$ cat src/rtl/rbzero_spi_pkg.sv
// rtl/rbzero_spi_pkg.sv - shared constants and state encoding for the rbzero SPI sequencer
package rbzero_spi_pkg;

    localparam logic TGT_VEC = 1'b0;
    localparam logic TGT_REG = 1'b1;

    typedef enum logic [2:0] {
        ST_IDLE     = 3'd0,
        ST_WAIT_VB  = 3'd1,
        ST_SHIFT_LO = 3'd2,
        ST_SHIFT_HI = 3'd3,
        ST_HOLD     = 3'd4,
        ST_GAP      = 3'd5
    } state_t;

endpackage

$ cat src/rtl/spi_half_tick.sv
// rtl/spi_half_tick.sv - H-cycle divider emitting a one-cycle tick at the end of each half-period
module spi_half_tick #(
    parameter int CLK_DIV = 2,
    parameter int CNT_W   = $clog2(CLK_DIV + 1)
) (
    input  logic clk,
    input  logic reset,
    input  logic i_clr,
    output logic o_tick
);

    localparam logic [CNT_W-1:0] LAST = CNT_W'(CLK_DIV - 1);

    logic [CNT_W-1:0] r_cnt;

    always_ff @(posedge clk) begin
        if (reset || i_clr || (r_cnt == LAST)) begin
            r_cnt <= '0;
        end else begin
            r_cnt <= r_cnt + 1'b1;
        end
    end

    assign o_tick = (r_cnt == LAST);

endmodule

$ cat src/rtl/la_spi_sequencer.sv
// rtl/la_spi_sequencer.sv - parallel-to-SPI master feeding rbzero's vec and reg slave ports
module la_spi_sequencer
    import rbzero_spi_pkg::*;
#(
    parameter int MAX_BITS = 64,
    parameter int LEN_W    = 7,
    parameter int CLK_DIV  = 2
) (
    input  logic                clk,
    input  logic                reset,
    input  logic                i_req,
    input  logic                i_target,
    input  logic [LEN_W-1:0]    i_len,
    input  logic [MAX_BITS-1:0] i_data,
    input  logic                i_sync_vblank,
    input  logic                i_vblank,
    output logic                o_ack,
    output logic                o_busy,
    output logic                o_done,
    output logic                o_err,
    output logic                o_vec_csb,
    output logic                o_vec_sclk,
    output logic                o_vec_mosi,
    output logic                o_reg_csb,
    output logic                o_reg_sclk,
    output logic                o_reg_mosi
);

    localparam logic [LEN_W-1:0] MAX_LEN = LEN_W'(MAX_BITS);

    state_t              r_state;
    state_t              w_state_next;
    logic                r_target;
    logic                r_err;
    logic [LEN_W-1:0]    r_bits;
    logic [MAX_BITS-1:0] r_shift;

    logic w_tick;
    logic w_clr;
    logic w_len_ok;
    logic w_capture;
    logic w_active;
    logic w_sclk;
    logic w_mosi;

    assign w_len_ok  = (i_len != '0) && (i_len <= MAX_LEN);
    assign w_capture = (r_state == ST_IDLE) && i_req;
    // Restart the half-period count on every state entry so each phase is exactly H cycles.
    assign w_clr     = (w_state_next != r_state);

    spi_half_tick #(
        .CLK_DIV (CLK_DIV)
    ) u_half_tick (
        .clk    (clk),
        .reset  (reset),
        .i_clr  (w_clr),
        .o_tick (w_tick)
    );

    always_ff @(posedge clk) begin
        if (reset) begin
            r_state  <= ST_IDLE;
            r_target <= TGT_VEC;
            r_err    <= 1'b0;
            r_bits   <= '0;
            r_shift  <= '0;
        end else begin
            r_state <= w_state_next;
            if (w_capture) begin
                r_target <= i_target;
                r_err    <= !w_len_ok;
                r_bits   <= i_len;
                // Left-align so the payload MSB always sits at the shifter's top bit.
                r_shift  <= i_data << (MAX_LEN - i_len);
            end else if ((r_state == ST_SHIFT_HI) && w_tick) begin
                r_bits  <= r_bits - 1'b1;
                r_shift <= {r_shift[MAX_BITS-2:0], 1'b0};
            end
        end
    end

    always_comb begin
        w_state_next = r_state;
        unique case (r_state)
            ST_IDLE: begin
                if (i_req) begin
                    if (!w_len_ok)          w_state_next = ST_GAP;
                    else if (i_sync_vblank) w_state_next = ST_WAIT_VB;
                    else                    w_state_next = ST_SHIFT_LO;
                end
            end
            ST_WAIT_VB:  if (i_vblank) w_state_next = ST_SHIFT_LO;
            ST_SHIFT_LO: if (w_tick)   w_state_next = ST_SHIFT_HI;
            ST_SHIFT_HI: begin
                if (w_tick) w_state_next = (r_bits == LEN_W'(1)) ? ST_HOLD : ST_SHIFT_LO;
            end
            ST_HOLD:     if (w_tick)   w_state_next = ST_GAP;
            ST_GAP:      if (w_tick)   w_state_next = ST_IDLE;
            default:     w_state_next = ST_IDLE;
        endcase
    end

    always_comb begin
        o_ack      = w_capture;
        o_busy     = (r_state != ST_IDLE);
        o_done     = (r_state == ST_GAP) && w_tick;
        o_err      = (r_state == ST_GAP) && w_tick && r_err;
        w_active   = (r_state == ST_SHIFT_LO) || (r_state == ST_SHIFT_HI) || (r_state == ST_HOLD);
        w_sclk     = (r_state == ST_SHIFT_HI);
        w_mosi     = ((r_state == ST_SHIFT_LO) || (r_state == ST_SHIFT_HI)) && r_shift[MAX_BITS-1];
        o_vec_csb  = 1'b1;
        o_vec_sclk = 1'b0;
        o_vec_mosi = 1'b0;
        o_reg_csb  = 1'b1;
        o_reg_sclk = 1'b0;
        o_reg_mosi = 1'b0;
        if (w_active) begin
            if (r_target == TGT_REG) begin
                o_reg_csb  = 1'b0;
                o_reg_sclk = w_sclk;
                o_reg_mosi = w_mosi;
            end else begin
                o_vec_csb  = 1'b0;
                o_vec_sclk = w_sclk;
                o_vec_mosi = w_mosi;
            end
        end
    end

endmodule

$ cat config.mk
export PLATFORM = asap7
export DESIGN_NAME = la_spi_sequencer
export DESIGN_NICKNAME = d
export VERILOG_FILES = /design/src/rtl/rbzero_spi_pkg.sv /design/src/rtl/spi_half_tick.sv /design/src/rtl/la_spi_sequencer.sv
export SDC_FILE = /design/constraint.sdc
export NUM_CORES = 1
export LEC_CHECK = 0
export ABC_AREA = 1
export BUFFER_PORTS_ARGS = -buffer_cell BUFx3_ASAP7_75t_R
export CORE_MARGIN = 0.5
export CORE_UTILIZATION = 34
export CORNER = WC
export CTS_CLUSTER_SIZE = 10
export DETAILED_ROUTE_END_ITERATION = 12
export PLACE_DENSITY = 0.59
export SETUP_SLACK_MARGIN = 20.0
export SLEW_MARGIN = 20
export SYNTH_ARGS = -nofsm -noshare
export SYNTH_HDL_FRONTEND = slang
export SYNTH_SLANG_ARGS = --single-unit
$ cat constraint.sdc
# times in ps, capacitances in fF
create_clock -name clk -period 620 [get_ports clk]
set_clock_uncertainty 15 [all_clocks]
set_input_delay 62 -clock clk [delete_from_list [all_inputs] [get_ports clk]]
set_output_delay 62 -clock clk [all_outputs]
set_load 1 [all_outputs]
==> flow_summary.ini, run 1 <==
[status]
status = completed

[job]
cap_viol_max_count = 0

[critical_path]
cpPeakStageDelay_ps = 114
crit_path_end_kind = flop
cp.required_ps = 695
arrival_ps = 628
r2r_cells = 11
crit_slowest_cell = DFFHQNx1
crit_fanout = 21
path_common_cell = NAND2x1
regToRegEndpoint = r_shift[34]
start_kind = flop
crit_type = flop to flop
r2r_slack_ps = 68
timing.rr.start = r_state[2]
worstPathCellList = NAND2x1 -> INVx1 -> NAND2x1 -> NOR2x1 -> NAND3x1 -> INVx2 -> NAND2x2 -> BUFx3 -> AOI21x1 -> NAND2x1 -> AOI21x1

[die]
start_util_pct = 34.65
core_area_um2 = 403.5
io_pins = 87
floorplan.rows = 74
die_x_um = 21.28
die_h_um = 21.28
dieArea_um2 = 452.8

[placement]
gp_congestion = 0.5730
pre_cts_ws_ps = 64.42
placedCellCount = 1441
dp_hpwl_mm = 2.620
portBuffers = 86

[clock_tree]
path_clk_slew_ps = 42
cts_sinks = 78
cts_root_buf = BUFx4
cts-htree-levels = 3
cts_tree = done
clk_path_buf_depth = 2
clk_latency_ps = 98
cts_resized = 0
numCtsBuffers = 9

[synth]
syn_inst = 1278
yosysWarnings = 1
synth-compound-area-share_pct = 46.99
synth_flop_cell = DFFHQNx1
netlist_area_um2 = 139.8
syn_avg_cell_area_um2 = 0.1094
synth_area_leader_cell = AOI21x1
yosysUniqueCellTypes = 33
synth-xor-area-share_pct = 0.8029
synth_comb_area_leader = compound AO/OA/AOI/OAI gates
synth-simple-area-share_pct = 27.21
ys_ff_latch = 78
synthAdderAreaFrac_pct = 0
synth_nets = 1355
synthArstFlopShare_pct = 0
synth_area_leaders = AOI21x1 (25%), DFFHQNx1 (16%), NAND2x1 (13%)
ys_seq_area_share_pct = 16.27
synth.top_cell.area_share_pct = 24.61

[global_routing]
grt_max_degree = 66
grt_pass1_vias = 9673
grt_pass1_wl_mm = 5.190
grtUsageTotal_pct = 8.897
grt-ovfl-total = 0

[route]
num_vias = 10849
detail-route-antenna-nets = 0
first_iter_violations = 208
drc = 0
first_pass_iters = 4
via_per_inst = 7.436
wl_per_cell_um = 2.265
drt_wl_total_mm = 3.304

[min_path]
hp-start = i_len[6]
holdPathStages = 4
hp-class = input pin to flop
min_to = r_bits[6]

[final_layout]
stdcell_count = 1459
fin_util_pct = 37.10
num-nets-final = 1383
mostFrequentLayoutCells = AOI21x1 (295), NAND2x1 (208), OAI21x1 (135)
diodes = 0
synthToLayoutAreaGrowth_pct = 7.080
num-fill-cells = 2091
drive_gt1_share_pct = 16.78
layout_commonest_cell = AOI21x1

[timing]
final_hold_viol_count = 0
period_share_pct = 89.11
fin_ws_ps = 67.54
rsz0062_at_grt = false
tightest_slew_ps = 206.2
report.final.slew_viol_count = 0
relSlewSlack_pct = 35.55
finalCriticalPeriod_ps = 552.5
setup_viol = 0
max_freq_ghz = 1.810
timing.setup.tns_ps = 0

[pwr]
sequentialPowerShare_pct = 28.2
p_sw_mw = 0.2388
p_clk_share_pct = 20.4
power.internal_mw = 0.3254
switching_share_pct = 42.21
power_mw = 0.5658
powerDensity_mw_per_mm2 = 3779
peakVddDrop_mv = 1.545
combPwrFrac_pct = 51.4
p_leak_nw = 1572
per-stage QoR:
step | hold slack (ps) | cell area [um2]
finish | 3.565 | 149.7
global route | 2.147 | 149.7
global placement | 73.34 | 146.8
CTS | 1.018 | 149.7
floorplan | 64.14 | 139.8
detailed placement | 71.87 | 146.8
sequential cells by signal, indices dropped and copies added (netlist names):
name / flops
r_bits: 7
r_err: 1
r_shift: 64
r_state: 3
r_target: 1
u_half_tick.r_cnt: 2
cell families (layout without fill, tap and decap cells):
group / count (synthesis) / after routing
compound gates: 594 / 594
buf+inv: 179 / 212
flops: 78 / 78
simple gates: 420 / 420
xor+xnor: 7 / 7
critical path: cells and delay by family, from the launching register on:
family          cells  cell delay (ps)
compound gates      2               68
buf+inv             3              136
flops               1              114
simple gates        6              199
Yosys cell counts (2+ instances only):
| cell type | number |
|---|---|
| AND4x1 | 2 |
| XOR2x2 | 6 |
| AOI221x1 | 5 |
| NAND2x2 | 3 |
| AND2x2 | 34 |
| OAI21x1 | 135 |
| AO21x1 | 131 |
| OR3x1 | 24 |
| BUFx6f | 5 |
| BUFx2 | 57 |
| INVx1 | 66 |
| DFFHQNx1 | 78 |
| BUFx3 | 38 |
| BUFx4f | 5 |
| NAND2x1 | 208 |
| OA21x2 | 22 |
| INVx2 | 6 |
| OA211x2 | 3 |
| AND3x1 | 25 |
| NOR2x1 | 103 |
| NOR3x1 | 7 |
| OR2x2 | 3 |
| OAI22x1 | 2 |
| OR4x1 | 2 |
| AOI21x1 | 295 |
| NAND3x1 | 6 |
power by group through the flow:
stage          clock network, mW  logic [mW]  registers (mW)
2_1_floorplan                  0       0.253           0.162
3_3_place_gp                   0       0.289           0.165
3_5_place_dp                   0       0.290           0.165
4_1_cts                    0.116       0.290           0.160
5_1_grt                    0.119       0.306           0.161
6_report                   0.115       0.291           0.160
per-layer routing:
metal  vias up  wire length [um]  GRT usage (%)
M1        4400                 -              -
M2        5953              1518          24.25
M3         458              1544          16.63
M4          38               216          1.541
M5           0                24         0.8071
M6           0                 0              0
M7           -                 0              0
what timing repair did:
item	4_1_cts	5_1_grt
setup buffers	0	0
endpoints found under the hold margin	2	0
hold buffers	2	0
cell type report:
type,instances,area (um2),share of cell area (%)
clock inverters,1,0.07290,0.04869
inverters,73,3.441,2.298
repair buffers,123,11.58,7.732
multi-input cells,1021,104.9,70.04
clock buffers,15,2.712,1.811
flip-flops and latches,78,22.74,15.19
well taps,148,4.316,2.882
worst max path at each step:
stage | startpoint | endpoint | slack, ps | cells after the start
final | r_state[2] | r_shift[34] | 68 | 11
after global routing | r_state[2] | r_shift[46] | 49 | 11
after CTS | r_state[2] | r_shift[46] | 73 | 11
after detailed placement | i_len[0] | r_shift[58] | 64 | 11
after global placement | i_len[0] | r_shift[47] | 69 | 11
after floorplan | r_state[2] | u_half_tick.r_cnt[0] | 156 | 11
Note: power is estimated with default switching activity, not from simulation.
==> inputs of run 2 (changes only) <==
Settings changed: SYNTH_HIERARCHICAL set to 1, SYNTH_MINIMUM_KEEP_SIZE set to 0.
==> flow_summary.ini, run 2 <==
[critical_path]
worst-path-buf-inv = 2
regToRegEndpoint = r_shift[38]
crit_slowest_cell = DFFHQNx1
start_kind = flop
timing.rr.start = r_state[2]
crit_family = compound AO/OA/AOI/OAI gates
crit_path_end_kind = flop
arrival_ps = 611
cpPeakStageDelay_ps = 110
path_common_cell = AOI21x1
crit_type = flop to flop
crit_fanout = 23
worstPathCellList = AND2x2 -> NAND2x2 -> NOR2x2 -> INVx1 -> AOI21x1 -> NAND2x2 -> BUFx5 -> AOI21x1 -> OAI21x1 -> AOI21x1
r2r_slack_ps = 69
cp.required_ps = 680
r2r_cells = 10

[placement]
dp_hpwl_mm = 2.836
gp_congestion = 0.5765
place_area_um2 = 152.0
portBuffers = 86

[global_routing]
grt_pass1_wl_mm = 5.418
grt-ovfl-total = 0
top_usage_layer = M2
grt_max_degree = 65
grt_pass1_vias = 10102
m4_usage_pct = 1.556
use_m3_pct = 17.35
grt_util_m2_pct = 24.84
grtUsageTotal_pct = 9.224

[synth]
netlist_area_um2 = 143.3
ys_seq_area_share_pct = 15.88
syn_inst = 1317
synth_area_leaders = AOI21x1 (23%), DFFHQNx1 (16%), NAND2x1 (13%)
yosysWarnings = 33
synthArstFlopShare_pct = 0
syn_avg_cell_area_um2 = 0.1088
synth.top_cell.area_share_pct = 23.37
synth_area_leader_cell = AOI21x1
synth_nets = 1394
synth_most_common_cell = AOI21x1
synth_flop_cell = DFFHQNx1
ys_ff_latch = 78
yosys-top-cells-count = AOI21x1 (287), NAND2x1 (211), OAI21x1 (136)
yosysUniqueCellTypes = 33

[timing]
max_freq_ghz = 1.816
timing.setup.tns_ps = 0
report.final.slew_viol_count = 0
final_hold_viol_count = 0
rsz0062_at_grt = false
period_share_pct = 88.84
finalCriticalPeriod_ps = 550.8
setup_viol = 0
relSlewSlack_pct = 35.32
tightest_slew_ps = 207.0

[final_layout]
num-nets-final = 1441
multi_input_comb_area_um2 = 107.7
largest_register_ffs = 64
diodes = 0
synthToLayoutAreaGrowth_pct = 7.775
num-fill-cells = 2141
final_area_um2 = 154.4
mostFrequentLayoutCells = AOI21x1 (287), NAND2x1 (211), OAI21x1 (136)
reg_top3 = r_shift (64), r_bits (7), r_state (3)
ff_latch_area_um2 = 22.74
drive_gt1_share_pct = 17.38
layout_commonest_cell = AOI21x1
top_register = r_shift

[clock_tree]
numCtsBuffers = 9
cts_sinks = 78
cts-htree-levels = 3
cts_resized = 0
cts_tree = done
clk_path_buf_depth = 2
path_clk_slew_ps = 39
cts_root_buf = BUFx4
clk_latency_ps = 97

[die]
die_h_um = 21.53
core_area_um2 = 414.4
io_pins = 87
start_util_pct = 34.57
dieArea_um2 = 463.4
die_x_um = 21.53
floorplan.rows = 75

[route]
via_per_inst = 7.506
first_pass_iters = 4
wl_per_cell_um = 2.307
detail-route-antenna-nets = 0
drt_wl_total_mm = 3.505
drc = 0
num_vias = 11402
first_iter_violations = 145

[min_path]
hp-start = i_target
hp-class = input pin to flop
holdPathStages = 3
min_to = r_target

[pwr]
powerDensity_mw_per_mm2 = 3905
p_leak_nw = 1606
peakVddDrop_mv = 1.158

[status]
status = completed

[job]
cap_viol_max_count = 0
==> run 2: cell types whose count changed after synthesis, sizes merged, moves of 3 or more <==
cell and change:
NOR2 +29, INV +13, AOI21 -8, OA21 -8, AOI211 +5, NAND3 +5
OR3 -5, NAND2 +4, OR2 +4, AO22 +3
==> run 2: layer usage <==
layer	routed length, um	vias to the layer above	share of wire (%)
M6	0	0	0
M3	1633	521	47
M2	1587	6300	45
M5	39	2	1.1
M4	244	44	7.0
M1	-	4535	-
M7	0	-	0
==> run 2: what timing repair did <==
item                                   in CTS  in global routing
hold buffers                                1                  0
endpoints found under the hold margin       1                  0
setup buffers                               0                  0
==> run 2: worst max-delay path by stage <==
stage	startpoint	to	cells past startpoint
6_report	r_state[2]	r_shift[38]	10
5_1_grt	r_state[2]	o_ack	5
4_1_cts	r_state[2]	o_ack	5
3_5_place_dp	i_len[0]	r_shift[45]	13
3_3_place_gp	i_len[0]	r_shift[55]	11
2_1_floorplan	r_state[0]	r_shift[40]	8
==> run 2: layout make-up <==
type	instances	area share [%]
Inverter	86	2.578
Sequential cell	78	14.73
Multi-Input combinational cell	1047	69.77
Timing Repair Buffer	142	8.555
Clock inverter	2	0.1133
Clock buffer	14	1.416
Tap cell	150	2.833
==> run 2: worst reg2reg max path, stage by stage, from the launching register on <==
cell and delay [ps]:
DFFHQNx1 110, AND2x2 55, NAND2x2 24, NOR2x2 31, INVx1 45, AOI21x1 58, NAND2x2 28, BUFx5 69
AOI21x1 46, OAI21x1 26, AOI21x1 23
==> run 2: metrics by stage <==
| step | total power [mW] | setup WS [ps] | util [%] | cells | hold WS (ps) |
|---|---|---|---|---|---|
| after floorplan | 0.4573 | 136.1 | - | 1317 | 64.14 |
| after global placement | 0.5054 | 73.50 | 36.67 | 1502 | 69.92 |
| after detailed placement | 0.5065 | 68.42 | 36.67 | 1502 | 71.07 |
| after CTS | 0.6025 | 61.03 | 37.26 | 1519 | 5.967 |
| after global routing | 0.6244 | 45.45 | 37.26 | 1519 | 1.522 |
| final | 0.6029 | 69.21 | 37.26 | 1519 | 6.979 |
==> run 2: cell families (layout without fill, tap and decap cells) <==
group	after synthesis	after routing	synth area share, %
AOI/OAI and AO/OA	585	585	45.44
and+or+nand+nor	456	456	29.09
xor gates and xnor gates	6	6	0.6717
buffers and inverters	192	244	8.925
DFF	78	78	15.88
==> run 2: where the power goes <==
part	internal [mW]	switching, mW	total, mW
clock network	0.0558	0.0444	0.100
registers	0.158	0.0170	0.175
logic	0.125	0.202	0.328
total	0.338	0.263	0.603
==> inputs of run 3 (changes only) <==
Settings changed: RECOVER_POWER set to 50.
==> flow_summary.ini, run 3 (synthesized netlist as in run 2, its figures left out) <==
[status]
status = finished, violations left
violations = max-slew violations

[clock_tree]
clk_path_buf_depth = 2
cts-htree-levels = 3
cts_root_buf = BUFx4
cts_tree = done
path_clk_slew_ps = 39
clk_latency_ps = 98
postCtsSetupRepairBufs = 0
cts_sinks = 78
numCtsBuffers = 9

[min_path]
hp-start = i_target
hp-class = input pin to flop
min_to = r_target
holdPathStages = 3

[final_layout]
top_register = r_shift
num-nets-final = 1441
layout_commonest_cell = AOI21x1
final_area_um2 = 154.1
mostFrequentLayoutCells = AOI21x1 (287), NAND2x1 (212), OAI21x1 (136)
diodes = 0
largest_register_ffs = 64
drive_gt1_share_pct = 17.24
reg_top3 = r_shift (64), r_bits (7), r_state (3)
num-fill-cells = 2146
synthToLayoutAreaGrowth_pct = 7.551

[pwr]
peakVddDrop_mv = 1.153
powerDensity_mw_per_mm2 = 3906
p_leak_nw = 1594

[critical_path]
start_kind = flop
arrival_ps = 637
r2r_cells = 10
timing.rr.start = r_state[2]
r2r_slack_ps = 43
crit_type = flop to flop
regToRegEndpoint = r_shift[38]
cp.required_ps = 680
crit_path_end_kind = flop
crit_fanout = 23

[route]
dr_wl_m4_um = 244
wl_per_cell_um = 2.307
detail-route-antenna-nets = 0
m3_length_mm = 1.634
num_vias = 11390
drc = 0
first_pass_iters = 4
drt-m2-wl_mm = 1.586
drt_wl_total_mm = 3.505
via_per_inst = 7.498
first_iter_violations = 139

[global_routing]
grtUsageTotal_pct = 9.224
grt_pass1_wl_mm = 5.418
grt_pass1_vias = 10102
grt_max_degree = 65
grt_util_m2_pct = 24.84
top_usage_layer = M2
grt-ovfl-total = 0
use_m3_pct = 17.35
m4_usage_pct = 1.556

[die]
io_pins = 87
start_util_pct = 34.57
dieArea_um2 = 463.4
die_x_um = 21.53
die_h_um = 21.53
core_area_um2 = 414.4
floorplan.rows = 75

[timing]
relSlewSlack_pct = -15.92
report.final.slew_viol_count = 65
tightest_slew_ps = 371.0
fin_ws_ps = 42.82
period_share_pct = 93.09
timing.setup.tns_ps = 0
finalCriticalPeriod_ps = 577.2
setup_viol = 0
max_freq_ghz = 1.733
rsz0062_at_grt = false
final_hold_viol_count = 0

[placement]
pre_cts_ws_ps = 68.42
portBuffers = 86
place_area_um2 = 152.0
gp_congestion = 0.5765
dp_hpwl_mm = 2.836

[job]
cap_viol_max_count = 0
## run 3: worst max-delay path, stage by stage, from the launching register on
cell and delay (ps):
DFFHQNx1 110, AND2x2 54, NAND2x2 21, NOR2x1 44, INVx1 57, AOI21x1 59
NAND2x2 28, BUFx5 66, AOI21x1 38, OAI21x1 26, AOI21x1 23
## run 3: layout make-up
class	instances	area, um2	area share [%]
clock buffer	14	2.187	1.419
sequential	78	22.74	14.76
timing repair buffer	142	13.01	8.441
inverter	86	3.980	2.583
clock inverter	2	0.1750	0.1136
tap	150	4.374	2.839
multi-input combinational	1047	107.6	69.84
## run 3: what timing repair did
item,in CTS,in global routing
endpoints found under the hold margin,1,0
hold buffers,1,0
gates resized for setup,0,0
## run 3: layer usage
metal  vias to the layer above  share of wire [%]
M6                           0                  0
M5                           2                1.1
M4                          46                7.0
M1                        4535                  -
M7                           -                  0
M3                         530                 47
M2                        6277                 45
## run 3: worst max-delay path by stage
stage,cells after the start,endpoint,slack [ps],startpoint
6_report,10,r_shift[38],43,r_state[2]
5_1_grt,5,o_ack,27,r_state[2]
4_1_cts,5,o_ack,61,r_state[2]
3_5_place_dp,13,r_shift[45],68,i_len[0]
3_3_place_gp,11,r_shift[55],73,i_len[0]
2_1_floorplan,8,r_shift[40],136,r_state[0]
## run 3: report_power, final
group          switching, mW  internal [mW]
clock                 0.0443         0.0558
combinational          0.201          0.124
sequential            0.0168          0.158
total                  0.262          0.338
## run 3: through the flow
step	hold slack, ps	power [mW]	cells	utilization, %
2_1_floorplan	64.14	0.4573	1317	-
3_3_place_gp	69.92	0.5054	1502	36.67
3_5_place_dp	71.07	0.5065	1502	36.67
4_1_cts	5.967	0.6025	1519	37.26
5_1_grt	1.522	0.6236	1519	37.18
6_report	6.985	0.6019	1519	37.18
